<file path="config.mk">
export PLATFORM = asap7
export DESIGN_NAME = hex_entry_buttons_flat
export DESIGN_NICKNAME = d
export VERILOG_FILES = /design/src/rtl/hex_entry_buttons_pkg.sv /design/src/rtl/hex_entry_buttons_if.sv /design/src/rtl/hex_entry_buttons_debouncer.sv /design/src/rtl/hex_entry_buttons.sv /design/src/flat_wrapper.sv
export SDC_FILE = /design/constraint.sdc
export NUM_CORES = 1
export LEC_CHECK = 0
export BUFFER_PORTS_ARGS = -buffer_cell BUFx2_ASAP7_75t_R
export CELL_PAD_IN_SITES_DETAIL_PLACEMENT = 0
export CELL_PAD_IN_SITES_GLOBAL_PLACEMENT = 2
export CORE_UTILIZATION = 38
export CORNER = TC
export CTS_CLUSTER_SIZE = 24
export DETAILED_ROUTE_END_ITERATION = 7
export PLACE_DENSITY_LB_ADDON = 0.1
export REMOVE_ABC_BUFFERS = 1
export SYNTH_ARGS = -nofsm -noshare
export SYNTH_HDL_FRONTEND = slang
export SYNTH_HIERARCHICAL = 1
export SYNTH_MINIMUM_KEEP_SIZE = 0
export SYNTH_SLANG_ARGS = --single-unit
</file>
<file path="constraint.sdc">
# times in ps, capacitances in fF
create_clock -name CLK -period 350 [get_ports CLK]
set_input_delay 70 -clock CLK [delete_from_list [all_inputs] [get_ports CLK]]
set_output_delay 70 -clock CLK [all_outputs]
set_load 2 [all_outputs]
</file>
<file path="src/rtl/hex_entry_buttons_pkg.sv">
// Shared types and constants for the push-button hex entry block.
// Pure declarations: no latency, no flow control.
package hex_entry_pkg;

   typedef enum logic {
      IDLE = 1'b0,
      EDIT = 1'b1
   } state_e;

   localparam int BTN_IDX_CENTER = 0;
   localparam int BTN_IDX_UP     = 1;
   localparam int BTN_IDX_DOWN   = 2;
   localparam int BTN_IDX_LEFT   = 3;
   localparam int BTN_IDX_RIGHT  = 4;

   localparam int NUM_BTNS = 5;
   localparam int DIGITS   = 8;
   localparam int CUR_W    = $clog2(DIGITS);

   // Steps one nibble by +/-1 modulo 16; neighbouring nibbles never see a carry.
   function automatic logic [4*DIGITS-1:0] nibble_step(input logic [4*DIGITS-1:0] v,
                                                       input logic [CUR_W-1:0]    idx,
                                                       input logic                dn);
      logic [4*DIGITS-1:0] r;
      logic [3:0]          n;
      r = v;
      n = v[{idx, 2'b00} +: 4];
      r[{idx, 2'b00} +: 4] = dn ? (n - 4'd1) : (n + 4'd1);
      return r;
   endfunction

endpackage

</file>
<file path="src/rtl/hex_entry_buttons_if.sv">
// Raw button inputs and entry-state outputs of the hex entry block.
// Wires only: no latency, no flow control.
interface hex_entry_buttons_if;
   import hex_entry_pkg::*;

   logic                      BTN_UP;
   logic                      BTN_DOWN;
   logic                      BTN_LEFT;
   logic                      BTN_RIGHT;
   logic                      BTN_CENTER;
   logic [4*DIGITS-1:0]       number_out;
   logic [4*DIGITS-1:0]       display_value;
   logic [CUR_W-1:0]          cursor;
   logic [DIGITS-1:0]         cursor_mask;
   logic                      editing;
   logic                      load;

   modport master (
      output BTN_UP, BTN_DOWN, BTN_LEFT, BTN_RIGHT, BTN_CENTER,
      input  number_out, display_value, cursor, cursor_mask, editing, load
   );

   modport slave (
      input  BTN_UP, BTN_DOWN, BTN_LEFT, BTN_RIGHT, BTN_CENTER,
      output number_out, display_value, cursor, cursor_mask, editing, load
   );

endinterface

</file>
<file path="src/rtl/hex_entry_buttons_debouncer.sv">
// One button: 2-FF synchronizer, stability counter, registered press pulse on the debounced rising edge.
// Press pulse lags the raw edge by 2 sync cycles plus DEBOUNCE_CYCLES; no backpressure.
module button_debouncer #(
   parameter int DEBOUNCE_CYCLES = 1000000
) (
   input  logic clk_i,
   input  logic rst_ni,
   input  logic btn_i,
   output logic level_o,
   output logic press_o
);

   localparam int CW = (DEBOUNCE_CYCLES > 2) ? $clog2(DEBOUNCE_CYCLES) : 1;
   localparam logic [CW-1:0] CNT_MAX = CW'(DEBOUNCE_CYCLES - 1);

   logic          sync1_q;
   logic          sync2_q;
   logic          deb_q;
   logic          press_q;
   logic [CW-1:0] cnt_q;

   always_ff @(posedge clk_i or negedge rst_ni) begin
      if (!rst_ni) begin
         sync1_q <= 1'b0;
         sync2_q <= 1'b0;
         deb_q   <= 1'b0;
         press_q <= 1'b0;
         cnt_q   <= '0;
      end else begin
         sync1_q <= btn_i;
         sync2_q <= sync1_q;
         press_q <= 1'b0;
         if (sync2_q == deb_q) begin
            cnt_q <= '0;
         end else if (cnt_q == CNT_MAX) begin
            // Level has differed long enough; only the 0->1 transition is an event.
            deb_q   <= sync2_q;
            cnt_q   <= '0;
            press_q <= sync2_q;
         end else begin
            cnt_q <= cnt_q + 1'b1;
         end
      end
   end

   assign level_o = deb_q;
   assign press_o = press_q;

endmodule

</file>
<file path="src/rtl/hex_entry_buttons.sv">
// Five push-buttons to a 32-bit hex value edited digit by digit (IDLE/EDIT FSM); optional HEX_ENTRY_AUTOREPEAT_EN.
// Outputs reflect a press one cycle after its registered event; no backpressure, one action per cycle.
module hex_entry_buttons
   import hex_entry_pkg::*;
#(
   parameter int DEBOUNCE_CYCLES = 1000000,
   parameter int REPEAT_DELAY    = 50000000,
   parameter int REPEAT_PERIOD   = 10000000
) (
   input  logic                CLK,
   input  logic                RESETN,
   hex_entry_buttons_if.slave  bus
);

   logic [NUM_BTNS-1:0] btn_raw;
   logic [NUM_BTNS-1:0] btn_lvl;
   logic [NUM_BTNS-1:0] btn_press;
   logic [NUM_BTNS-1:0] btn_ev;

   assign btn_raw[BTN_IDX_CENTER] = bus.BTN_CENTER;
   assign btn_raw[BTN_IDX_UP]     = bus.BTN_UP;
   assign btn_raw[BTN_IDX_DOWN]   = bus.BTN_DOWN;
   assign btn_raw[BTN_IDX_LEFT]   = bus.BTN_LEFT;
   assign btn_raw[BTN_IDX_RIGHT]  = bus.BTN_RIGHT;

   for (genvar g = 0; g < NUM_BTNS; g++) begin : g_btn
      button_debouncer #(
         .DEBOUNCE_CYCLES (DEBOUNCE_CYCLES)
      ) u_deb (
         .clk_i   (CLK),
         .rst_ni  (RESETN),
         .btn_i   (btn_raw[g]),
         .level_o (btn_lvl[g]),
         .press_o (btn_press[g])
      );
   end

   state_e              state_q, state_d;
   logic [4*DIGITS-1:0] num_q, num_d;
   logic [4*DIGITS-1:0] edit_q, edit_d;
   logic [CUR_W-1:0]    cur_q, cur_d;
   logic                load_q, load_d;

`ifdef HEX_ENTRY_AUTOREPEAT_EN
   logic [31:0] hold_cnt_q, hold_cnt_d;
   logic        hold_act_q, hold_act_d;
   logic        hold_dn_q, hold_dn_d;
   logic        held;
   logic        rep_ev;

   assign held   = hold_dn_q ? btn_lvl[BTN_IDX_DOWN] : btn_lvl[BTN_IDX_UP];
   // A real event in the same cycle cancels the hold, so no synthetic event then.
   assign rep_ev = (state_q == EDIT) && hold_act_q && held && (btn_press == '0) &&
                   (hold_cnt_q == 32'(REPEAT_DELAY));

   always_comb begin
      btn_ev = btn_press;
      if (rep_ev) begin
         btn_ev[hold_dn_q ? BTN_IDX_DOWN : BTN_IDX_UP] = 1'b1;
      end
   end

   // hold_cnt counts cycles since the press event; it rewinds by one period after each repeat.
   always_comb begin
      hold_act_d = 1'b0;
      hold_cnt_d = '0;
      hold_dn_d  = hold_dn_q;
      if ((state_q == EDIT) && !btn_press[BTN_IDX_CENTER] &&
          (btn_press[BTN_IDX_UP] || btn_press[BTN_IDX_DOWN])) begin
         hold_act_d = 1'b1;
         hold_cnt_d = 32'd1;
         hold_dn_d  = !btn_press[BTN_IDX_UP];
      end else if ((state_q == EDIT) && hold_act_q && held && (btn_press == '0)) begin
         hold_act_d = 1'b1;
         hold_cnt_d = rep_ev ? 32'(REPEAT_DELAY - REPEAT_PERIOD + 1) : (hold_cnt_q + 32'd1);
      end
   end

   always_ff @(posedge CLK or negedge RESETN) begin
      if (!RESETN) begin
         hold_cnt_q <= '0;
         hold_act_q <= 1'b0;
         hold_dn_q  <= 1'b0;
      end else begin
         hold_cnt_q <= hold_cnt_d;
         hold_act_q <= hold_act_d;
         hold_dn_q  <= hold_dn_d;
      end
   end
`else
   logic unused_cfg;

   assign btn_ev     = btn_press;
   assign unused_cfg = ^{btn_lvl, (REPEAT_DELAY > 0), (REPEAT_PERIOD > 0)};
`endif

   always_ff @(posedge CLK or negedge RESETN) begin
      if (!RESETN) begin
         state_q <= IDLE;
         num_q   <= '0;
         edit_q  <= '0;
         cur_q   <= '0;
         load_q  <= 1'b0;
      end else begin
         state_q <= state_d;
         num_q   <= num_d;
         edit_q  <= edit_d;
         cur_q   <= cur_d;
         load_q  <= load_d;
      end
   end

   always_comb begin
      state_d = state_q;
      num_d   = num_q;
      edit_d  = edit_q;
      cur_d   = cur_q;
      load_d  = 1'b0;
      case (state_q)
         IDLE: begin
            if (btn_ev[BTN_IDX_CENTER]) begin
               edit_d  = num_q;
               cur_d   = '0;
               state_d = EDIT;
            end
         end
         EDIT: begin
            if (btn_ev[BTN_IDX_CENTER]) begin
               num_d   = edit_q;
               load_d  = 1'b1;
               state_d = IDLE;
            end else if (btn_ev[BTN_IDX_UP]) begin
               edit_d = nibble_step(edit_q, cur_q, 1'b0);
            end else if (btn_ev[BTN_IDX_DOWN]) begin
               edit_d = nibble_step(edit_q, cur_q, 1'b1);
            end else if (btn_ev[BTN_IDX_LEFT]) begin
               cur_d = cur_q + 1'b1;
            end else if (btn_ev[BTN_IDX_RIGHT]) begin
               cur_d = cur_q - 1'b1;
            end
         end
      endcase
   end

   assign bus.number_out    = num_q;
   assign bus.display_value = (state_q == EDIT) ? edit_q : num_q;
   assign bus.cursor        = cur_q;
   assign bus.cursor_mask   = (state_q == EDIT) ? ~(DIGITS'(1) << cur_q) : '1;
   assign bus.editing       = (state_q == EDIT);
   assign bus.load          = load_q;

endmodule
</file>
<file path="src/flat_wrapper.sv">
// flat-port wrapper written by rule: the top's interface ports become plain ports
module hex_entry_buttons_flat import hex_entry_pkg::*;
#(
   parameter int DEBOUNCE_CYCLES = 1000000,
   parameter int REPEAT_DELAY    = 50000000,
   parameter int REPEAT_PERIOD   = 10000000
)
  (CLK, RESETN, bus_BTN_UP, bus_BTN_DOWN, bus_BTN_LEFT, bus_BTN_RIGHT, bus_BTN_CENTER, bus_number_out, bus_display_value, bus_cursor, bus_cursor_mask, bus_editing, bus_load);
  hex_entry_buttons_if bus_i ();
  input  logic CLK;
  input  logic RESETN;
  input wire logic [$bits(bus_i.BTN_UP)-1:0] bus_BTN_UP;
  input wire logic [$bits(bus_i.BTN_DOWN)-1:0] bus_BTN_DOWN;
  input wire logic [$bits(bus_i.BTN_LEFT)-1:0] bus_BTN_LEFT;
  input wire logic [$bits(bus_i.BTN_RIGHT)-1:0] bus_BTN_RIGHT;
  input wire logic [$bits(bus_i.BTN_CENTER)-1:0] bus_BTN_CENTER;
  output wire logic [$bits(bus_i.number_out)-1:0] bus_number_out;
  output wire logic [$bits(bus_i.display_value)-1:0] bus_display_value;
  output wire logic [$bits(bus_i.cursor)-1:0] bus_cursor;
  output wire logic [$bits(bus_i.cursor_mask)-1:0] bus_cursor_mask;
  output wire logic [$bits(bus_i.editing)-1:0] bus_editing;
  output wire logic [$bits(bus_i.load)-1:0] bus_load;
  assign bus_i.BTN_UP = bus_BTN_UP;
  assign bus_i.BTN_DOWN = bus_BTN_DOWN;
  assign bus_i.BTN_LEFT = bus_BTN_LEFT;
  assign bus_i.BTN_RIGHT = bus_BTN_RIGHT;
  assign bus_i.BTN_CENTER = bus_BTN_CENTER;
  assign bus_number_out = bus_i.number_out;
  assign bus_display_value = bus_i.display_value;
  assign bus_cursor = bus_i.cursor;
  assign bus_cursor_mask = bus_i.cursor_mask;
  assign bus_editing = bus_i.editing;
  assign bus_load = bus_i.load;
  hex_entry_buttons #(.DEBOUNCE_CYCLES(DEBOUNCE_CYCLES), .REPEAT_DELAY(REPEAT_DELAY), .REPEAT_PERIOD(REPEAT_PERIOD)) u_core (.CLK(CLK), .RESETN(RESETN), .bus(bus_i));
endmodule
</file>
Word-level counts from Yosys, hierarchy flattened
Cells that the tools add are included.

storage, ports and cells
  bits in registers = 189
  output and inout bits = 77

cells by class
  add/subtract/negate cells = 10
  equality and inequality tests = 16
  shift-type cells = 5
  mux-type cells = 40
  bitwise logic cells = 7
  reductions and logical operators = 8

operators with widths
  kind                                                                    number
  20-bit two-way mux                                                      10
  32-bit two-way mux                                                      5
  20-bit by 1-bit adder with 20-bit output, second input constant         5
  20-bit equality test, second input constant                             5
  32-bit bitwise mux                                                      2
  32-bit case mux with 2 select lines                                     1
  4-bit by 7-bit variable part select with 32-bit output                  2
  4-bit by 7-bit variable shift with 32-bit output, first input constant  1
  32-bit by 6-bit variable part select with 4-bit output                  1
  3-bit two-way mux                                                       6
  1-bit two-way mux                                                       13
  2-bit AND reduction                                                     6
  8-bit two-way mux                                                       1
  2-bit inequality test, second input constant                            4
  8-bit inverter                                                          1
  1-bit by 3-bit left shift with 8-bit output, first input constant       1
  5-bit negation with 7-bit output                                        1
  3-bit inequality test, second input constant                            2
  1-bit inverter                                                          6
  3-bit case mux with 2 select lines                                      1
  1-bit equality test                                                     5
  5-bit AND reduction                                                     1
  4-bit by 1-bit adder with 4-bit output, second input constant           1
  4-bit by 1-bit subtractor with 4-bit output, second input constant      1
  4 further kinds                                                         4

Longest topological paths before layout
  depth in word-level cells = 8
  gate-level depth with buffers = 11
  depth with buffers taken out = 7

Cells and area by module
The synthesis kept the hierarchy.

modules (own cells, without submodules)
  module             instances  cells each  area an instance (µm²)
  button_debouncer   5          120         18.152
  hex_entry_buttons  1          582         75.364

Worst setup path after synthesis
Ideal clock, no wire load.

  path type = flip-flop to flip-flop
  start = register u_core.cur_q[1] (netlist: u_core/bus.cursor[1])
  end = register u_core.edit_q[11]
  setup time = 19.0 ps
  arrival time = 324.7 ps
  slack = 6.4 ps
  cell stages (with the launch flop) = 9
  path buffers = 3
  cell sequence = DFFASRHQNx1 -> BUFx6f -> BUFx4f -> OA211x2 -> OR4x2 -> AOI22x1 -> AO22x2 -> BUFx6f -> AO211x2

between the ends
  word-level cells in the longest chain between the ends = 8

RTL lines
  element                                                 RTL line                     RTL
  from (decl)                                             hex_entry_buttons.sv:41      logic [CUR_W-1:0] cur_q, cur_d;
  from (signal assigned)                                  hex_entry_buttons.sv:108     cur_q <= cur_d;
  32-bit by 6-bit variable part select with 4-bit output  hex_entry_buttons_pkg.sv:27  n = v[{idx, 2'b00} +: 4];
  4-bit by 1-bit subtractor with 4-bit output             --
  4-bit by 7-bit variable part select with 32-bit output  hex_entry_buttons_pkg.sv:28  r[{idx, 2'b00} +: 4] = dn ? (n - 4'd1) : (n + 4'd1);
  32-bit bitwise mux                                      hex_entry_buttons_pkg.sv:28
  32-bit two-way mux                                      hex_entry_buttons.sv:134     end else if (btn_ev[BTN_IDX_DOWN]) begin
  32-bit two-way mux *                                    hex_entry_buttons.sv:132     end else if (btn_ev[BTN_IDX_UP]) begin
  32-bit two-way mux *                                    hex_entry_buttons.sv:128     if (btn_ev[BTN_IDX_CENTER]) begin
  32-bit case mux with 2 select lines *                   hex_entry_buttons.sv:119     case (state_q)
  to (signal assigned)                                    hex_entry_buttons.sv:107     edit_q <= edit_d;
  to (decl)                                               hex_entry_buttons.sv:40      logic [4*DIGITS-1:0] edit_q, edit_d;

Mark *: on every way between the ends. The rest lies on a longest branch, timed or not. The select of a mux whose other input is x is not followed.
A chain may end at the register's enable or synchronous reset.

Worst setup path in the final report
  start = register u_core.cur_q[1] (netlist: u_core/bus.cursor[1])
  end = register u_core.edit_q[10]

The elaborated chain is that of the path after synthesis.

==> results.yml <==
setup_path:
  path_cells: "BUFx10 -> BUFx12f -> BUFx12f -> NAND2x2 -> OA211x2 -> OR3x1 -> BUFx6f -> AOI221x1 -> BUFx3 -> OA211x2 -> AO211x2"
  cp_max_fo: 6
  reg2reg_slack_ps: -17
  r2r-start: "u_core/bus.cursor[1]"
  r2r_end: "u_core/edit_q[10]"
  slowest_stage: "DFFASRHQNx1"
  startpoint: "u_core/bus.cursor[1]"
  critPathKind: "register to register"
  endpoint_kind: "register"
  start_kind: "register"
  critPathMaxStageDelay_ps: 64
  reg2reg_depth: 11
  cp.arrival_ps: 438
  endpoint: "u_core/edit_q[10]"
  cp.required_ps: 421
detailed_routing:
  ant_nets: 0
  dr.pass1.iters: 4
  wl_m2_microns: 1700
  vias: 12311
  wl_m4_microns: 232
  wl_m3_microns: 1960
  wl_microns: 3960
  top_layer: "M5"
  drt_iter0_drc: 290
  drc: 0
  viasPerCell: 7.37
  wl_per_cell_microns: 2.37
synth:
  synth_compound_area_share_pct: 21.0
  synth_simple_gate_area_share_pct: 26.0
  ys_ff_latch: 189
  yosysSeqAreaShare_pct: 43.1
  syn_inst: 1182
  yosys_warnings: 38
  synth_xor_area_share_pct: 2.22
  synth_comb_area_leader: "simple AND/OR/NAND/NOR gates"
  synth_area_sq_um: 166
  synthAdderAreaFrac_pct: 0
  synth_cell_types: 39
  avgSynthCellArea_sq_um: 0.141
die:
  coreArea_sq_um: 433
  die_h_microns: 22.9
  start_util_pct: 38.3
  ios: 84
  row_count: 77
  die_area_sq_um: 525
  fp.dieW_microns: 22.9
cts:
  cts_max_level: 4
  insertion_delay_ps: 91
  clk_pin_slew_ps: 18
  numCtsBuffers: 17
  root_buffer: "BUFx4"
  clock_sinks: 189
  cts_buffer_depth: 2
  tritoncts: "built"
timing:
  rsz0062_at_grt: "yes"
  slew_headroom_pct: 56.8
  tns_ps: -320
  fmax_mhz: 2730
  timing.final.ws_setup_ps: -16.5
  fin_crit_sh_pct: 105
  fin_skew_ps: 5.85
  setup_violations: 44
  maxSlewViolCount: 0
  min_period_ps: 367
  hold_viol_final: 0
  worstMarginPinSlew_ps: 138
placement:
  placed_area_sq_um: 183
  dpl.cell_count: 1575
  port_buffers: 83
  place_hpwl_microns: 2640
  gp_congestion: 0.559
grt:
  overflow: 0
  grt_pass1_vias: 10966
  grtUsageTotal_pct: 9.25
  grt_max_degree: 57
  grt_pass1_wl_microns: 6130
cells_and_area:
  design_area_sq_um: 200
  diodes: 0
  finalNonFillerCells: 1671
  mostFrequentLayoutCells: "DFFASRHQNx1 (189), TIEHIx1 (189), INVx1 (144), AND3x1 (92), OA21x2 (86)"
  syn2layout_area_growth_pct: 20.5
  layout.nets: 1512
  drive_gt1_share_pct: 34.6
power_and_ir_drop:
  peakVddDrop_mv: 2.98
  powerDensity_nw_per_um2: 4480
  p_leak_uw: 0.188
min_path:
  worstHoldPathType: "input port to async pin"
run:
  maxCapViolCount: 0
run_status:
  status: "finished, violations left"
  violations: "setup timing"
## flip-flops by register name, summed over array words and instances, names as in the netlist, 3 cells and up
signal	count
u_core/bus.number_out	32
u_core/g_btn.u_deb/sync2_q	5
u_core/g_btn.u_deb/cnt_q	100
u_core/bus.cursor	3
u_core/g_btn.u_deb/sync1_q	5
u_core/g_btn.u_deb/level_o	5
u_core/g_btn.u_deb/press_o	5
u_core/edit_q	32
## cell families after synthesis
logic type                after synthesis
and+or+nand+nor                       448
AOI/OAI and AO/OA                     299
buffers and inverters                 217
DFF                                   189
xor gates and xnor gates               23
other                                   6
## worst min-delay path by stage
stage | from | endpoint | slack [ps] | cells after the start
2_1_floorplan | u_core/g_btn[0].u_deb/sync1_q | u_core/g_btn[0].u_deb/sync2_q | 47 | 1
3_3_place_gp | u_core/g_btn[3].u_deb/sync1_q | u_core/g_btn[3].u_deb/sync2_q | 47 | 1
3_5_place_dp | u_core/g_btn[1].u_deb/sync1_q | u_core/g_btn[1].u_deb/sync2_q | 47 | 1
4_1_cts | bus_BTN_RIGHT | u_core/g_btn[4].u_deb/sync1_q | 2 | 3
5_1_grt | RESETN | u_core/bus.load | 0.1 | 2
6_report | RESETN | u_core/bus.load | 8 | 2
## cell type report
type / count / area [sq um]
timing repair buffer: 190 / 20.4
clock buffer: 19 / 3.51
inverter: 148 / 6.69
sequential: 189 / 71.6
tie: 189 / 8.27
clock inverter: 12 / 1.50
tap: 154 / 4.49
fill: 2319 / 233
multi-input combinational: 770 / 83.7
## worst max-delay path: cells and delay by family (launching register included)
kind	cells	cell delay, ps
compound gates	4	113
simple gates	2	45
flops	1	64
buf+inv	5	120
## what timing repair did
| item | CTS | global route |
|---|---|---|
| hold buffers | 11 | 0 |
| resized for setup | 96 | 47 |
| pin swaps | 30 | 25 |
| endpoints found under the hold margin | 51 | 0 |
| setup buffers | 33 | 10 |
| setup endpoints to repair | 41 | 67 |
| cloned | 14 | 1 |
## where the power goes
group	total (uW)	switching, uW	internal [uW]
registers	373	8.19	364
clock network	475	252	223
logic	49.1	36.3	12.6
total	897	297	600
## per-layer routing
| layer | track usage [%] | up-vias |
|---|---|---|
| M1 | - | 4584 |
| M2 | 22.6 | 7084 |
| M3 | 18.2 | 568 |
| M4 | 2.12 | 75 |
| M5 | 2.44 | 0 |
| M6 | 0 | 0 |
| M7 | 0 | - |
## cells in the mapped netlist
master	number	area (sq um)
XOR2x2	11	1.76
OAI21x1	49	5.72
OR4x1	41	4.18
BUFx12f	1	0.262
OA21x2	86	8.78
AND4x1	15	1.53
AND2x2	24	2.10
BUFx3	8	0.700
INVx2	1	0.0583
AO31x2	8	1.87
AOI221x1	9	1.84
BUFx4f	1	0.117
AND5x1	11	1.28
TIEHIx1	6	0.262
OA211x2	32	3.73
INVx1	146	6.39
BUFx6f	8	1.17
AO221x1	1	0.146
OR3x1	53	4.64
AO22x2	1	0.146
AOI21x1	11	1.28
NOR2x2	1	0.146
OR2x4	15	1.75
AO21x1	85	7.44
AND3x1	92	8.05
AND4x2	25	2.92
AOI22x1	1	0.146
OR3x2	5	0.510
OR2x2	22	1.92
NAND2x1	88	7.70
NOR2x1	20	1.75
OR5x1	12	1.40
DFFASRHQNx1	189	71.6
AO211x2	16	3.73
NOR3x1	12	1.92
OR4x2	12	1.40
INVx5	1	0.102
BUFx2	51	3.72
XNOR2x2	12	1.92
## per-stage QoR
| step | hold slack [ps] | total power, uW | setup slack [ps] | utilization [%] |
|---|---|---|---|---|
| final | 8.16 | 897 | -16.5 | 46.2 |
| after global routing | 0.103 | 934 | -26.2 | 46.2 |
| after CTS | 2.40 | 909 | -17.6 | 45.6 |
| after detailed placement | 47.3 | 430 | 9.17 | 42.3 |
| after global placement | 46.7 | 429 | 12.6 | 42.3 |
| after floorplan | 46.6 | 410 | -646 | - |
(Power assumes the default switching activity.)
